[src/rtl/cpu_run_pkg.sv]
// Shared types for the 6502 run/halt/single-step sequencer.
//   run_state_t  : sequencer state (HALT, RUN, STEP)
//   halt_cause_t : why the sequencer last entered HALT
package cpu_run_pkg;

  typedef enum logic [1:0] {
    HALT = 2'b00,
    RUN  = 2'b01,
    STEP = 2'b10
  } run_state_t;

  typedef logic [1:0] halt_cause_t;

  localparam halt_cause_t CAUSE_RESET = 2'b00;
  localparam halt_cause_t CAUSE_BTN   = 2'b01;
  localparam halt_cause_t CAUSE_STEP  = 2'b10;
  localparam halt_cause_t CAUSE_BP    = 2'b11;

endpackage

[src/rtl/btn_debounce.sv]
// Push-button conditioner: 2-flop synchronizer, stability counter and a
// one-cycle pulse on each accepted 0->1 transition.
//   clk, rst_n : clock, async active-low reset
//   btn        : raw button level, asynchronous to clk
//   press      : one-cycle pulse, 2 + 2^DEBOUNCE_BITS cycles after a clean press
module btn_debounce #(
  parameter int unsigned DEBOUNCE_BITS = 17
) (
  input  logic clk,
  input  logic rst_n,
  input  logic btn,
  output logic press
);

  logic                     sync1_q;
  logic                     sync2_q;
  logic                     level_q;
  logic [DEBOUNCE_BITS-1:0] cnt_q;

  // Count while the synchronized level disagrees with the accepted one;
  // any return to agreement restarts the count.
  always_ff @(posedge clk or negedge rst_n) begin
    if (!rst_n) begin
      sync1_q <= 1'b0;
      sync2_q <= 1'b0;
      level_q <= 1'b0;
      cnt_q   <= '0;
      press   <= 1'b0;
    end else begin
      sync1_q <= btn;
      sync2_q <= sync1_q;
      press   <= 1'b0;
      if (sync2_q == level_q) begin
        cnt_q <= '0;
      end else if (cnt_q == '1) begin
        level_q <= sync2_q;
        cnt_q   <= '0;
        press   <= sync2_q;
      end else begin
        cnt_q <= cnt_q + DEBOUNCE_BITS'(1);
      end
    end
  end

endmodule

[src/rtl/cpu_run_ctl.sv]
// Run/halt/single-step sequencer producing the core clock enable.
//   clk, rst_n          : 12 MHz clock, async active-low reset
//   btn_run, btn_step   : raw board buttons (asynchronous)
//   fetch_cycle, pc     : core is at opcode fetch / current program counter
//   bp_en, bp_addr      : static PC breakpoint
//   cpu_ce              : one-cycle enable pulse to the core
//   halted, halt_cause  : HALT indication and reason of last halt
//   cycle_count         : cpu_ce pulses issued
//   instr_count         : cpu_ce pulses issued at opcode fetch
module cpu_run_ctl
  import cpu_run_pkg::*;
#(
  parameter int unsigned DEBOUNCE_BITS = 17,
  parameter int unsigned DIV_BITS      = 0,
  parameter int unsigned CNT_W         = 32,
  parameter bit          START_RUN     = 1'b0
) (
  input  logic             clk,
  input  logic             rst_n,
  input  logic             btn_run,
  input  logic             btn_step,
  input  logic             fetch_cycle,
  input  logic [15:0]      pc,
  input  logic             bp_en,
  input  logic [15:0]      bp_addr,
  output logic             cpu_ce,
  output logic             halted,
  output logic [1:0]       halt_cause,
  output logic [CNT_W-1:0] cycle_count,
  output logic [CNT_W-1:0] instr_count
);

  localparam run_state_t RESET_STATE = START_RUN ? RUN : HALT;

  logic        run_p;
  logic        step_p;
  logic        tick;
  logic        bp_hit;
  logic        step_done;
  run_state_t  state_q, state_nx;
  halt_cause_t cause_nx;
  logic        bp_skip_q, skip_nx;
  logic        step_seen_q, seen_nx;
  logic        ce_nx;

  btn_debounce #(.DEBOUNCE_BITS(DEBOUNCE_BITS)) u_run_db (
    .clk   (clk),
    .rst_n (rst_n),
    .btn   (btn_run),
    .press (run_p)
  );

  btn_debounce #(.DEBOUNCE_BITS(DEBOUNCE_BITS)) u_step_db (
    .clk   (clk),
    .rst_n (rst_n),
    .btn   (btn_step),
    .press (step_p)
  );

  // Run-rate divider: tick when the free-running count is all ones.
  generate
    if (DIV_BITS == 0) begin : g_nodiv
      assign tick = 1'b1;
    end else begin : g_div
      logic [DIV_BITS-1:0] div_q;
      always_ff @(posedge clk or negedge rst_n) begin
        if (!rst_n) div_q <= '0;
        else        div_q <= div_q + DIV_BITS'(1);
      end
      assign tick = &div_q;
    end
  endgenerate

  // bp_skip lets the instruction at the breakpoint run once after a resume.
  assign bp_hit = bp_en & fetch_cycle & (pc == bp_addr) & ~bp_skip_q & tick
                & (state_q == RUN);

  // In STEP, the first fetch tick after an issued pulse parks the core.
  assign step_done = step_seen_q & fetch_cycle & tick;

  // Next state, halt reason and enable decision.
  always_comb begin
    state_nx = state_q;
    cause_nx = halt_cause_t'(halt_cause);
    skip_nx  = bp_skip_q;
    seen_nx  = step_seen_q;
    ce_nx    = 1'b0;
    case (state_q)
      HALT: begin
        if (run_p) begin
          state_nx = RUN;
          skip_nx  = 1'b1;
        end else if (step_p) begin
          state_nx = STEP;
          skip_nx  = 1'b1;
          seen_nx  = 1'b0;
        end
      end
      RUN: begin
        ce_nx = tick & ~bp_hit;
        if (run_p) begin
          state_nx = HALT;
          cause_nx = CAUSE_BTN;
        end else if (bp_hit) begin
          state_nx = HALT;
          cause_nx = CAUSE_BP;
        end
      end
      STEP: begin
        ce_nx = tick & ~step_done;
        if (ce_nx) seen_nx = 1'b1;
        if (run_p) begin
          state_nx = RUN;
        end else if (step_done) begin
          state_nx = HALT;
          cause_nx = CAUSE_STEP;
        end
      end
      default: state_nx = HALT;
    endcase
    if (ce_nx && fetch_cycle) skip_nx = 1'b0;
  end

  // State register and registered outputs; counters move with cpu_ce.
  always_ff @(posedge clk or negedge rst_n) begin
    if (!rst_n) begin
      state_q     <= RESET_STATE;
      bp_skip_q   <= 1'b1;
      step_seen_q <= 1'b0;
      cpu_ce      <= 1'b0;
      halted      <= ~START_RUN;
      halt_cause  <= CAUSE_RESET;
      cycle_count <= '0;
      instr_count <= '0;
    end else begin
      state_q     <= state_nx;
      bp_skip_q   <= skip_nx;
      step_seen_q <= seen_nx;
      cpu_ce      <= ce_nx;
      halted      <= (state_nx == HALT);
      halt_cause  <= cause_nx;
      if (ce_nx) begin
        cycle_count <= cycle_count + CNT_W'(1);
        if (fetch_cycle) instr_count <= instr_count + CNT_W'(1);
      end
    end
  end

endmodule

[config.mk]
export PLATFORM = asap7
export DESIGN_NAME = cpu_run_ctl
export DESIGN_NICKNAME = d
export VERILOG_FILES = /design/src/rtl/cpu_run_pkg.sv /design/src/rtl/btn_debounce.sv /design/src/rtl/cpu_run_ctl.sv
export SDC_FILE = /design/constraint.sdc
export NUM_CORES = 1
export LEC_CHECK = 0
export ABC_CLOCK_PERIOD_IN_PS = 270
export BUFFER_PORTS_ARGS = -buffer_cell BUFx2_ASAP7_75t_R
export CAP_MARGIN = 10
export CELL_PAD_IN_SITES_DETAIL_PLACEMENT = 0
export CELL_PAD_IN_SITES_GLOBAL_PLACEMENT = 1
export CORE_AREA = 2 2 16.3 16.5
export CORNER = BC
export DETAILED_ROUTE_END_ITERATION = 16
export DIE_AREA = 0 0 18.3 18.5
export PLACE_DENSITY_LB_ADDON = 0.15
export SYNTH_ARGS = -nofsm -noshare
export SYNTH_HDL_FRONTEND = slang
export SYNTH_SLANG_ARGS = --single-unit
[constraint.sdc]
# times in ps, capacitances in fF
create_clock -name clk -period 270 [get_ports clk]
set_clock_uncertainty 5 [all_clocks]
set_input_delay 40.5 -clock clk [delete_from_list [all_inputs] [get_ports clk]]
set_output_delay 40.5 -clock clk [all_outputs]
set_load 0.5 [all_outputs]
* Word-level counts from Yosys, hierarchy flattened
Index checks and enable logic that the tools add are counted.
Storage, ports and cells: register bits after elaboration 114, latch bits 0, memory bits (writable) 0, memory bits (read-only) 0, bits of input ports 38, output and inout bits 68, word-level logic and storage cells 87, memories kept 0
Operators by class: $add $sub $neg 4, multiply operators 0, divide/modulo/power cells 0, magnitude comparators 0, equality and inequality tests 13, shift-type cells 0, muxes and demuxes 29, bitwise logic cells 10, reductions and logical operators 13
Operators by type and width (count):
- 17-bit two-way mux | 4
- 32-bit by 1-bit adder with 32-bit output (second input constant) | 2
- 17-bit by 1-bit adder with 17-bit output (second input constant) | 2
- 17-bit == test (second input constant) | 2
- 2-bit two-way mux | 10
- 16-bit == test | 1
- 1-bit two-way mux | 11
- 2-bit != test (second input constant) | 4
- 2-bit AND reduction | 4
- 4-bit AND reduction | 2
- 2-bit case mux with 3 select lines | 1
- 2-bit nonzero test | 3
- 1-bit bitwise AND | 5
- 1-bit inverter | 5
- 2-bit logical NOT | 2
- 1-bit case mux with 2 select lines | 2
- 2-bit case mux with 2 select lines | 1
- 3-bit by 2-bit != test with 1-bit output (second input constant) | 1
- 3-bit nonzero test | 1
- 1-bit == test | 2
- 2-bit by 1-bit == test with 1-bit output (second input constant) | 1
- 2-bit == test (second input constant) | 1
- 2-bit by 1-bit != test with 1-bit output (second input constant) | 1
- 1-bit logical AND | 1

* Longest topological paths before layout
Gate-level depths: netlist (run 1).
depth after elaboration 9, mapped depth 10

* Hierarchy
A second synthesis (run 1) with hierarchy kept.
Second synthesis, totals: cell total of the unflattened synthesis 588, area, all modules 90.367 um^2
Modules (own cells, without submodules):
- cpu_run_ctl | instances 1, cells each 422, area an instance 62.402 um^2, seq. area each 27.294 um^2
- btn_debounce | instances 2, cells each 83, area an instance 13.982 um^2, seq. area each 7.961 um^2

* Least setup slack after synthesis (run 1)
Ideal clock, no wire load.
kind flip-flop to flip-flop, from register u_step_db.cnt_q[0], to register u_step_db.cnt_q[16], library setup time 14.6 ps, data arrival time 276.3 ps, required time 250.4 ps, path slack -26.0 ps, stages on the path, launching flop included 8, buffers on the path 0, cell sequence DFFASRHQNx1 -> OR5x1 -> OR3x2 -> OR4x1 -> OR4x1 -> OR4x1 -> XOR2x2 -> AND2x2
On the way: longest elaborated chain between the ends 3, elaborated cells between the ends (all ways) 4
Ends and longest elaborated chain:
- start: declaration | RTL line btn_debounce.sv:18 | logic [DEBOUNCE_BITS-1:0] cnt_q;
- start signal: assignment | RTL line btn_debounce.sv:40 | cnt_q <= cnt_q + DEBOUNCE_BITS'(1);
- 17-bit by 1-bit adder with 17-bit output or 17-bit == test (tied branches) | RTL line btn_debounce.sv:40, btn_debounce.sv:35
- 17-bit two-way mux * | RTL line btn_debounce.sv:35 | end else if (cnt_q == '1) begin
- 17-bit two-way mux * | RTL line btn_debounce.sv:33 | if (sync2_q == level_q) begin
Every way passes the cells marked *; elsewhere a longest branch is shown, timed or not. A chain may end at the register's enable or synchronous reset.

* Worst setup path after layout (run 1)
from register u_step_db.cnt_q[4], to register u_step_db.cnt_q[16]
The elaborated chain is that of the path after synthesis.

==> summary.md, run 1 <==
| Metric | Value |
|---|---|
| R2r startpoint | u_step_db.cnt_q[4] |
| Cells after Synth | around 540 |
| FFs w/ async S/R, synth | 100% |
| Max H-tree Level | 4 |
| HP Class | in -> reg |
| Num Clock Sinks | between 100 and 150 |
| Tmin final | roughly 270 ps |
| Final non-filler cell total | a little over 900 |
| Share of cells above drive strength 1 | 36.0% |
| Final Hold Fails | 0 |
| GPL Wtd Cong | approximately 0.55 |
| Slew headroom | between 50% and 60% |
| Longest Clk Path Bufs | 2 |
| Worst Hold Path Cells | 4 |
| Setup CP Type | reg -> reg |
| Min-delay src | btn_step |
| Slew Viols, Final | 0 |
| Vias per inst | approximately 6.3 |
| Post_cts resized | 0 |
| CTS buffer count | 17 |
| Dominant synthesized flop cell | DFFASRHQNx1 |
| Starting density of the core | between 40% and 50% |
| TritonRoute pass-1 iters | 4 |
| # DRC | 0 |
| First-pass GRT wire length | roughly 2700 µm |
| Worst setup EP type | flip-flop |
| Unique cell type count in the Yosys netlist | 31 |
| Reg-to-reg slack, setup | about 1.8 ps |
| Mapped Area | between 80 and 90 µm² |
| Reg clk slew, reported paths | ~11 ps |
| Final nets | roughly 840 |
| ANT cells | 0 |
| WL per Instance | 1.85 µm |
| Clk root buf | BUFx4 |
| Post-route ant nets | 0 |
| Final period util | between 90% and 100% |
| Gr ovfl total | 0 |
| Number of core rows | 53 |
| Lkg Pwr | 0.0601 µW |
| Area grow syn2layout | 28.8% |
| CP max FO | 5 |
| Post-Syn Area per Cell | 0.156 µm² |
| Pin count of the biggest net entering global routing | 34 |
| Final HPWL from detailed placement | 1310 µm |
| Status | completed |
| Design Area, Final | about 110 µm² |
| Worst-skew pair later-pin latency | roughly 64 ps |
| Worst Tran Pin Value | about 130 ps |
| RSZ-0062 raised after global routing | true |
| Setup violators final | 0 |
| Routed WL | roughly 1700 µm |
| GR Util All Layers | ~6% |
| Min-Delay Endpoint | u_step_db.sync1_q |
| FMAX | between 3000 and 4000 MHz |
| Die height | about 19 µm |
| Die Area | 339 µm² |
| IO Port Bufs | 105 |
| Syn. warnings | 1 |
| I/O pin cnt | between 100 and 150 |
| Startpoint types | flip-flop |
| Area of placed instances | between 100 and 150 µm² |
| Horiz. Die Dim | 18.3 µm |
| Fill cells | 1088 |
| Yosys reg bits | about 110 |
| Final core area utilization | a little over half |
| TritonCTS clock tree | done |
| Placed insts | approximately 900 |
| Reg-to-reg critical path endpoint | u_step_db.cnt_q[16] |
| Sequential share of the synthesized area | 51.7% |
| Core area | just over 200 µm² |
| Iter 0 DRT Violations | approximately 160 |
| Pwr dens | 14800 nW/µm² |
| Routed vias | between 5k and 6k |
| Maximum vdd drop | about 4400 µV |
| WP data required | approximately 310 ps |
| Length in cells of the worst reg-to-reg path | 7 |
| Data arrival, critical path | just over 300 ps |
| Vias in the first global route | 5595 |
| Maxcap violations | 0 |
## cells by family after synthesis
kind of cell	after synthesis	synth area share [%]
xor+xnor	72	13.9
buf+inv	106	6.12
compound gates	30	4.27
other cells	1	0.0523
simple gates	212	24.0
flops	114	51.7
## sequential cells by signal, summed over array words and instances (netlist names), 2 cells and up
name             flops
state_q              2
cycle_count         32
u_step_db.cnt_q     17
u_run_db.cnt_q      17
halt_cause           2
instr_count         32
## power by group
group / total, µW / internal (µW) / switching [µW]
Sequential: 522 / 498 / 24.2
Clock: 794 / 523 / 271
Combinational: 281 / 145 / 136
Total: 1600 / 1170 / 431
## routing by layer
layer  vias up  share of wire [%]  global-route usage [%]  wire length (µm)
M3         243                 51                    12.5               862
M7           -                  0                       0                 0
M6           0                  0                       0                 0
M2        3247                 38                    13.1               651
M1        2196                  -                       -                 -
M4          92                5.8                    1.95                99
M5           0                5.4                    2.36                92
## final cells by class
class	instances	area, µm²	share of cell area [%]
Timing Repair Buffer	150	11.7	10.9
Tie cell	114	4.99	4.63
Clock inverter	6	0.467	0.433
Sequential cell	114	43.2	40.1
Inverter	92	4.02	3.74
Tap cell	106	3.09	2.87
Multi-Input combinational cell	314	35.2	32.7
Clock buffer	25	4.96	4.60
## metrics by stage
stage	total power (µW)	setup TNS, ps	worst slack (ps)	hold WS (ps)
after floorplan	685	-43.4	-16.4	9.71
after global placement	810	0	9.40	26.6
after detailed placement	812	0	7.89	26.9
after CTS	1610	0	5.10	6.43
after global routing	1650	-1.64	-1.64	3.33
final	1600	0	1.79	5.36
## worst max-delay path, cell delays in order, from the launching register on
cell	delay (ps)
DFFASRHQNx1	42
OR5x1	37
OR3x2	26
OR4x1	26
OR4x1	35
OR4x1	38
XOR2x2	28
AND2x2	14
## cells in the mapped netlist (4+ instances only)
library cell	count	share of area (%)
OR4x2	4	0.56
AND2x2	13	1.4
NAND2x1	30	3.1
INVx1	92	4.8
OAI21x1	6	0.84
OR4x1	23	2.8
OR2x2	13	1.4
XNOR2x2	55	11
OR3x1	32	3.3
AND3x1	43	4.5
DFFASRHQNx1	114	52
AND5x1	10	1.4
AND4x1	13	1.6
BUFx2	13	1.1
OR3x4	5	0.78
NOR2x1	12	1.3
OA21x2	5	0.61
AO22x1	4	0.63
OR5x1	12	1.7
AOI21x1	7	0.98
XOR2x2	14	2.7
## worst max-delay path by stage
| stage | from | end | slack, ps |
|---|---|---|---|
| floorplan | u_step_db.cnt_q[1] | u_step_db.cnt_q[16] | -16 |
| global placement | bp_addr[0] | instr_count[29] | 9 |
| detailed placement | u_step_db.cnt_q[4] | u_step_db.cnt_q[16] | 8 |
| CTS | u_step_db.cnt_q[4] | u_step_db.cnt_q[16] | 5 |
| global route | u_step_db.cnt_q[0] | u_step_db.cnt_q[16] | -2 |
| finish | u_step_db.cnt_q[4] | u_step_db.cnt_q[16] | 2 |
## layout by cell type (no fill, tap or decap)
master	synthesis	routed
OA33x2	1	1
BUFx6f	1	4
AO21x1	3	3
BUFx12	0	5
AND3x2	1	1
OR2x2	13	13
AOI21x1	7	7
AOI211x1	1	1
BUFx4	0	1
NAND2x1	30	30
XNOR2x1	3	3
AND3x1	43	43
OR4x1	23	23
BUFx2	13	113
AO221x1	1	1
OAI22x1	2	2
INVx3	0	4
OAI21x1	6	6
NOR2x1	12	12
AND2x2	13	13
AND5x1	10	10
INVx4	0	2
OR3x1	32	32
DFFASRHQNx1	114	114
AO22x1	4	4
INVx1	92	92
OR3x2	1	1
OR4x2	4	4
BUFx3	0	34
XOR2x2	14	14
BUFx10	0	16
AND4x1	13	13
TIEHIx1	1	114
OR5x1	12	12
XNOR2x2	55	55
OA21x2	5	5
OR3x4	5	5
BUFx8	0	2
## repair_timing
action	4_1_cts	5_1_grt
hold buffers	7	0
setup buffers	0	5
hold endpoints to repair	20	0
setup endpoints to repair	0	1
(Power assumes the default switching activity.)
==> run 2: changes to the inputs <==
- PLACE_DENSITY: default -> 0.76
- PLACE_DENSITY_LB_ADDON: 0.15 -> default
==> summary.md, run 2 (synthesis results as in run 1) <==
| Metric | Value |
|---|---|
| RSZ-0062 raised after global routing | false |
| Max H-tree Level | 4 (unchanged) |
| GR Layer Usage M2 | 13.3% (+0.26 points) |
| Clk root buf | BUFx4 |
| Slew headroom | 58.5% (-0.28 points) |
| Setup violators final | 0 (unchanged) |
| GRT M4 Usage | 2.27% (+0.32 points) |
| FMAX | 3800 MHz (+1.9%) |
| Final nets | 833 (-0.95%) |
| Final period util | 97.5% (-1.8 points) |
| Gr ovfl total | 0 (unchanged) |
| Reg clk slew, reported paths | 10 ps (about the same) |
| FF+latch area | 43.2 µm² (unchanged) |
| I/O pin cnt | 106 (unchanged) |
| Final non-filler cell total | 914 (-0.76%) |
| HP Class | in -> async |
| TritonRoute pass-1 iters | 4 (unchanged) |
| Worst setup EP type | flip-flop |
| Maximum vdd drop | 5280 µV (+19%) |
| Share of cells above drive strength 1 | 35.4% (-0.55 points) |
| Routed WL | 1690 µm (-0.88%) |
| Routed vias | 5752 (-0.45%) |
| Length in cells of the worst reg-to-reg path | 7 (unchanged) |
| Pwr dens | 14800 nW/µm² (about the same) |
| Design Area, Final | 107 µm² (-0.36%) |
| Area of the multi-input gates | 35.2 µm² (unchanged) |
| Starting density of the core | 41.1% (unchanged) |
| Worst-skew pair later-pin latency | 61 ps (-3 ps) |
| TritonCTS clock tree | done |
| Final HPWL from detailed placement | 1280 µm (-2.2%) |
| Longest Clk Path Bufs | 2 (unchanged) |
| Worst Tran Pin Value | 133 ps (+0.908 ps) |
| Iter 0 DRT Violations | 157 (-3.1%) |
| R2r startpoint | u_step_db.cnt_q[4] |
| Maxcap violations | 0 (unchanged) |
| Fill cells | 1033 (-5.1%) |
| Lkg Pwr | 0.0595 µW (-1.0%) |
| M3 Usage GRT | 11.5% (-0.98 points) |
| Placed insts | 874 (-0.46%) |
| Area of placed instances | 101 µm² (about the same) |
| Post-route ant nets | 0 (unchanged) |
| Data arrival, critical path | 304 ps (-8 ps) |
| Setup CP Type | reg -> reg |
| Reg-to-reg critical path endpoint | u_step_db.cnt_q[16] |
| WL per Instance | 1.85 µm (-0.12%) |
| Vias in the first global route | 5393 (-3.6%) |
| Most used routing layer | M2 |
| Vias per inst | 6.29 (+0.31%) |
| CTS buffer count | 17 (unchanged) |
| Die Area | 339 µm² (unchanged) |
| Status | completed |
| WP data required | 311 ps (-3 ps) |
| IO Port Bufs | 105 (unchanged) |
| Die height | 18.5 µm (unchanged) |
| Most frequent cells in the layout | 114 x DFFASRHQNx1, 114 x TIEHIx1, 113 x BUFx2 |
| # DRC | 0 (unchanged) |
| Largest registers | cycle_count x32, instr_count x32 |
| Num Clock Sinks | 114 (unchanged) |
| Final Hold Fails | 0 (unchanged) |
| GPL Wtd Cong | 0.566 (+3.6%) |
| GR Util All Layers | 6.00% (-0.12 points) |
| Startpoint types | flip-flop |
| Tmin final | 263 ps (-4.94 ps) |
| Number of core rows | 53 (unchanged) |
| ANT cells | 0 (unchanged) |
| Area grow syn2layout | 28.3% |
| First-pass GRT wire length | 2670 µm (-2.7%) |
| Reg-to-reg slack, setup | 7 ps (+5 ps) |
| Core area | 203 µm² (unchanged) |
| Final core area utilization | 52.8% (-0.19 points) |
| Horiz. Die Dim | 18.3 µm (unchanged) |
| CP max FO | 4 (-1) |
| Pin count of the biggest net entering global routing | 62 (+82%) |
| Slew Viols, Final | 0 (unchanged) |
## run 2: cell count changes in the layout (fill, tap and decap cells not counted), sizes merged
cell	delta
BUF	-7
## run 2: how the worst max path moves through the flow
stage,startpoint,end,slack [ps]
after detailed placement,bp_addr[0],cycle_count[4],8
final,u_step_db.cnt_q[4],u_step_db.cnt_q[16],7
after global placement,bp_addr[0],instr_count[29],10
after floorplan,u_step_db.cnt_q[1],u_step_db.cnt_q[16],-16
after global routing,u_step_db.cnt_q[4],u_step_db.cnt_q[16],0.4
after CTS,u_step_db.cnt_q[4],u_step_db.cnt_q[16],7
## run 2: layer usage
layer / wire length (µm) / share of wire (%)
M7: 0 / 0
M6: 0 / 0
M5: 92 / 5.4
M4: 128 / 7.6
M3: 816 / 48
M2: 653 / 39
## run 2: timing repair
| action | in CTS | in global routing |
|---|---|---|
| setup endpoints to repair | 0 | 1 |
| hold buffers | 7 | 0 |
| setup buffers | 0 | 1 |
| gates resized for setup | 0 | 0 |
| endpoints found under the hold margin | 22 | 0 |
## run 2: critical path: stages, from the launching register on
cell	delay, ps
DFFASRHQNx1	43
OR5x1	43
OR3x2	28
OR4x1	26
OR4x1	27
OR4x1	34
XOR2x2	27
AND2x2	14
## run 2: final cells by class
cell class,count,area share (%)
clock buffers,26,4.62
clock inverters,6,0.448
inverters,92,3.75
multi-input cells,314,32.8
flip-flops and latches,114,40.3
well taps,106,2.88
tie cells,114,4.65
repair buffers,142,10.5
## run 2: stage by stage
| step | hold WS (ps) | worst slack, ps | TNS (ps) | total power, µW |
|---|---|---|---|---|
| detailed placement | 26.1 | 8.00 | 0 | 812 |
| CTS | 5.51 | 6.92 | 0 | 1600 |
| global placement | 25.9 | 10.4 | 0 | 810 |
| finish | 7.46 | 6.73 | 0 | 1590 |
| global route | 5.96 | 0.393 | 0 | 1640 |
| floorplan | 9.71 | -16.4 | -43.4 | 685 |
## run 2: power breakdown
part,total (µW),switching [µW],internal (µW),leakage (µW)
clock,785,272,513,0.00496
combinational,282,137,145,0.0419
sequential,523,24.5,498,0.0127
==> run 3: changes to the inputs <==
- ABC_AREA: default -> 1
- CORE_AREA: 2 2 16.3 16.5 -> 2 2 17.6 17.8
- DIE_AREA: 0 0 18.3 18.5 -> 0 0 19.6 19.8
- PLACE_DENSITY: 0.76 -> 0.77
==> summary.md, run 3 <==
| Metric | Value |
|---|---|
| Post-Syn Area per Cell | 0.143 µm² (-8.8%) |
| Iter 0 DRT Violations | 101 (-36%) |
| Pin count of the biggest net entering global routing | 34 (-45%) |
| Combinational group share of total power | 9.7% (-8.0 points) |
| Post-synth top cells | 114 x DFFASRHQNx1, 114 x INVx1, 89 x NAND2x1 |
| Cells after Synth | 718 (+34%) |
| Horiz. Die Dim | 19.6 µm (+7.1%) |
| Slew headroom | 75.6% (+17 points) |
| Largest family of logic cells by synthesized area | simple AND/OR/NAND/NOR gates |
| Routed vias | 6585 (+14%) |
| Final Hold Fails | 0 (unchanged) |
| FFs w/ async S/R, synth | 100% (unchanged) |
| Compound-Gate Fraction of Synth Area | 9.41% (+5.1 points) |
| Setup violators final | 0 (unchanged) |
| CTS Hold Buffers Added | 10 (+3) |
| Maximum vdd drop | 4090 µV (-23%) |
| Post-synth top area share | 42.2% (-9.5 points) |
| I/O pin cnt | 106 (unchanged) |
| Sequential share of the synthesized area | 42.2% (-9.5 points) |
| Crit-path max cell delay | 50 ps (+6 ps) |
| Core area | 239 µm² (+17%) |
| Lkg Pwr | 0.0659 µW (+11%) |
| Most frequent cells in the layout | 121 x BUFx2, 114 x INVx1, 114 x DFFASRHQNx1, 114 x TIEHIx1, 89 x NAND2x1 |
| TritonRoute pass-1 iters | 4 (unchanged) |
| GPL Wtd Cong | 0.529 (-6.5%) |
| Tmin final | 235 ps (-28.1 ps) |
| Worst Tran Pin Value | 78.0 ps (-54.7 ps) |
| Psw | 350 µW (-19%) |
| Yosys reg bits | 114 (unchanged) |
| Biggest area consumer among synthesized cells | DFFASRHQNx1 |
| Power share of the clock group | 57.5% (+8.1 points) |
| Placed insts | 1049 (+20%) |
| Area of the multi-input gates | 52.2 µm² (+48%) |
| Simple-gate share of the synthesized area | 30.7% (+6.7 points) |
| ANT cells | 0 (unchanged) |
| Area of placed instances | 118 µm² (+17%) |
| Mapped Area | 102 µm² (+22%) |
| Design Area, Final | 124 µm² (+16%) |
| CP max FO | 5 (+1) |
| Setup CP Type | reg -> reg |
| Crit-path cells | NOR2x1, AND2x2, NAND2x2, NOR3x1, NAND3x1, OA21x2, OAI21x1, NAND2x1 |
| First-pass GRT wire length | 3140 µm (+18%) |
| Post-route setup TNS | 0 ps (unchanged) |
| HP Class | in -> reg |
| TritonCTS clock tree | done |
| Number of core rows | 57 (+7.5%) |
| Switching Share | 25.3% (-2.0 points) |
| Reg clk slew, reported paths | 11 ps (about the same) |
| Maxcap violations | 0 (unchanged) |
| XOR/XNOR Fraction of Synth Area | 10.9% (-3.0 points) |
| Worst hold slack | 9.04 ps (+1.59 ps) |
| Largest registers | cycle_count x32, instr_count x32 |
| Pwr dens | 11100 nW/µm² (-25%) |
| Status | completed |
| Fill cells | 1320 (+28%) |
| Pre-CTS setup slack | 33.5 ps (+25.5 ps) |
| Share of cells above drive strength 1 | 28.0% (-7.4 points) |
| Main area contributors after synthesis | DFFASRHQNx1 42%, NAND2x1 7.6%, NOR2x1 7.3% |
| Longest Clk Path Bufs | 2 (unchanged) |
| Post-CTS Setup Inserts | 0 (unchanged) |
| Commonest non-fill, non-tap cell in the layout | BUFx2 |
| # DRC | 0 (unchanged) |
| Dominant synthesized flop cell | DFFASRHQNx1 |
| Worst setup EP type | flip-flop |
| Vias in the first global route | 6127 (+14%) |
| WL per Instance | 1.76 µm (-4.8%) |
| Max H-tree Level | 4 (unchanged) |
| Slew Viols, Final | 0 (unchanged) |
| Final nets | 1002 (+20%) |
| Final non-filler cell total | 1090 (+19%) |
| GR Util All Layers | 6.21% (+0.21 points) |
| Synthesized-area fraction occupied by adder cells | 0% (unchanged) |
| Starting density of the core | 42.9% (+1.8 points) |
| CTS buffer count | 17 (unchanged) |
| Worst-skew pair later-pin latency | 61 ps (about the same) |
| Die Area | 388 µm² (+15%) |
| WP data required | 310 ps (about the same) |
| Die height | 19.8 µm (+7.0%) |
| Internal | 1030 µW (-11%) |
| Vias per inst | 6.04 (-4.0%) |
| Fin worst setup slack | 34.9 ps (+28.1 ps) |
| Final HPWL from detailed placement | 1490 µm (+16%) |
| FF+latch area | 43.2 µm² (unchanged) |
| RSZ-0062 raised after global routing | false |
| Data arrival, critical path | 275 ps (-29 ps) |
| Area grow syn2layout | 21.3% |
| Unique cell type count in the Yosys netlist | 35 (+13%) |
| Post-route ant nets | 0 (unchanged) |
| Gr ovfl total | 0 (unchanged) |
| Post_cts resized | 0 (unchanged) |
| Final period util | 87.1% (-10 points) |
| FMAX | 4250 MHz (+12%) |
| Clk root buf | BUFx4 |
| Startpoint types | flip-flop |
| Num Clock Sinks | 114 (unchanged) |
| Slowest cell on the critical path | DFFASRHQNx1 |
| Syn. warnings | 1 (unchanged) |
| Routed WL | 1920 µm (+14%) |
| IO Port Bufs | 105 (unchanged) |
| Seq pwr share | 32.7% (-0.2 points) |
==> run 3: cell count changes in the layout (fill, tap and decap cells not counted), sizes merged, moves of 14 or more <==
cell   delta
AO21     +22
NAND2    +69
NOR2     +80
XNOR2    -50
OR4      -18
OAI21    +31
OR3      -32
XOR2     +46
AND3     +14
INV      +24
==> run 3: cell families (layout without fill, tap and decap cells) <==
| family | count (synthesis) | after routing |
|---|---|---|
| simple gates | 314 | 314 |
| buf+inv | 133 | 278 |
| flops | 114 | 114 |
| compound gates | 88 | 88 |
| xor+xnor | 68 | 68 |
| other cells | 1 | 114 |
==> run 3: worst paths after layout <==
path / startpoint / end / slack, ps / depth (start not counted)
max: cycle_count[1] / cycle_count[28] / 35 / 8
min: btn_step / u_step_db.sync1_q / 9 / 4
max reg2reg: cycle_count[1] / cycle_count[28] / 35 / 8
min reg2reg: u_step_db.sync1_q / u_step_db.sync2_q / 23 / 1
max in group asynchronous: rst_n / cycle_count[2] / 189 / 5
min in group asynchronous: rst_n / bp_skip_q / 13 / 4
==> run 3: area by class of cell <==
cell class              instances  share of cell area, %
well taps                     114                   2.68
tie cells                     114                   4.02
repair buffers                126                   7.72
multi-input cells             470                   42.1
flip-flops and latches        114                   34.8
clock inverters                 1                 0.0705
inverters                     121                   4.35
clock buffers                  30                   4.29
==> run 3: layer usage <==
| layer | up-vias | routed length, µm | track usage [%] |
|---|---|---|---|
| M1 | 2594 | - | - |
| M6 | 0 | 0 | 0 |
| M3 | 269 | 886 | 11.4 |
| M4 | 74 | 124 | 1.78 |
| M5 | 0 | 66 | 1.91 |
| M2 | 3648 | 842 | 15.4 |
| M7 | - | 0 | 0 |
==> run 3: critical path: cells and delay by family, from the launching register on <==
| family | cells | cell delay [ps] |
|---|---|---|
| simple gates | 6 | 127 |
| compound gates | 2 | 32 |
| flops | 1 | 50 |
==> run 3: through the flow <==
| step | util [%] | power (µW) |
|---|---|---|
| after floorplan | - | 547 |
| after global placement | 49.5 | 593 |
| after detailed placement | 49.5 | 593 |
| after CTS | 52.0 | 1390 |
| after global routing | 52.0 | 1430 |
| final | 52.0 | 1380 |
==> run 3: power groups by stage <==
stage	Sequential, µW	Combinational [µW]	Clock (µW)
floorplan	460	87.1	0
global route	453	143	831
finish	453	134	796
global placement	462	131	0
CTS	453	135	805
detailed placement	462	132	0
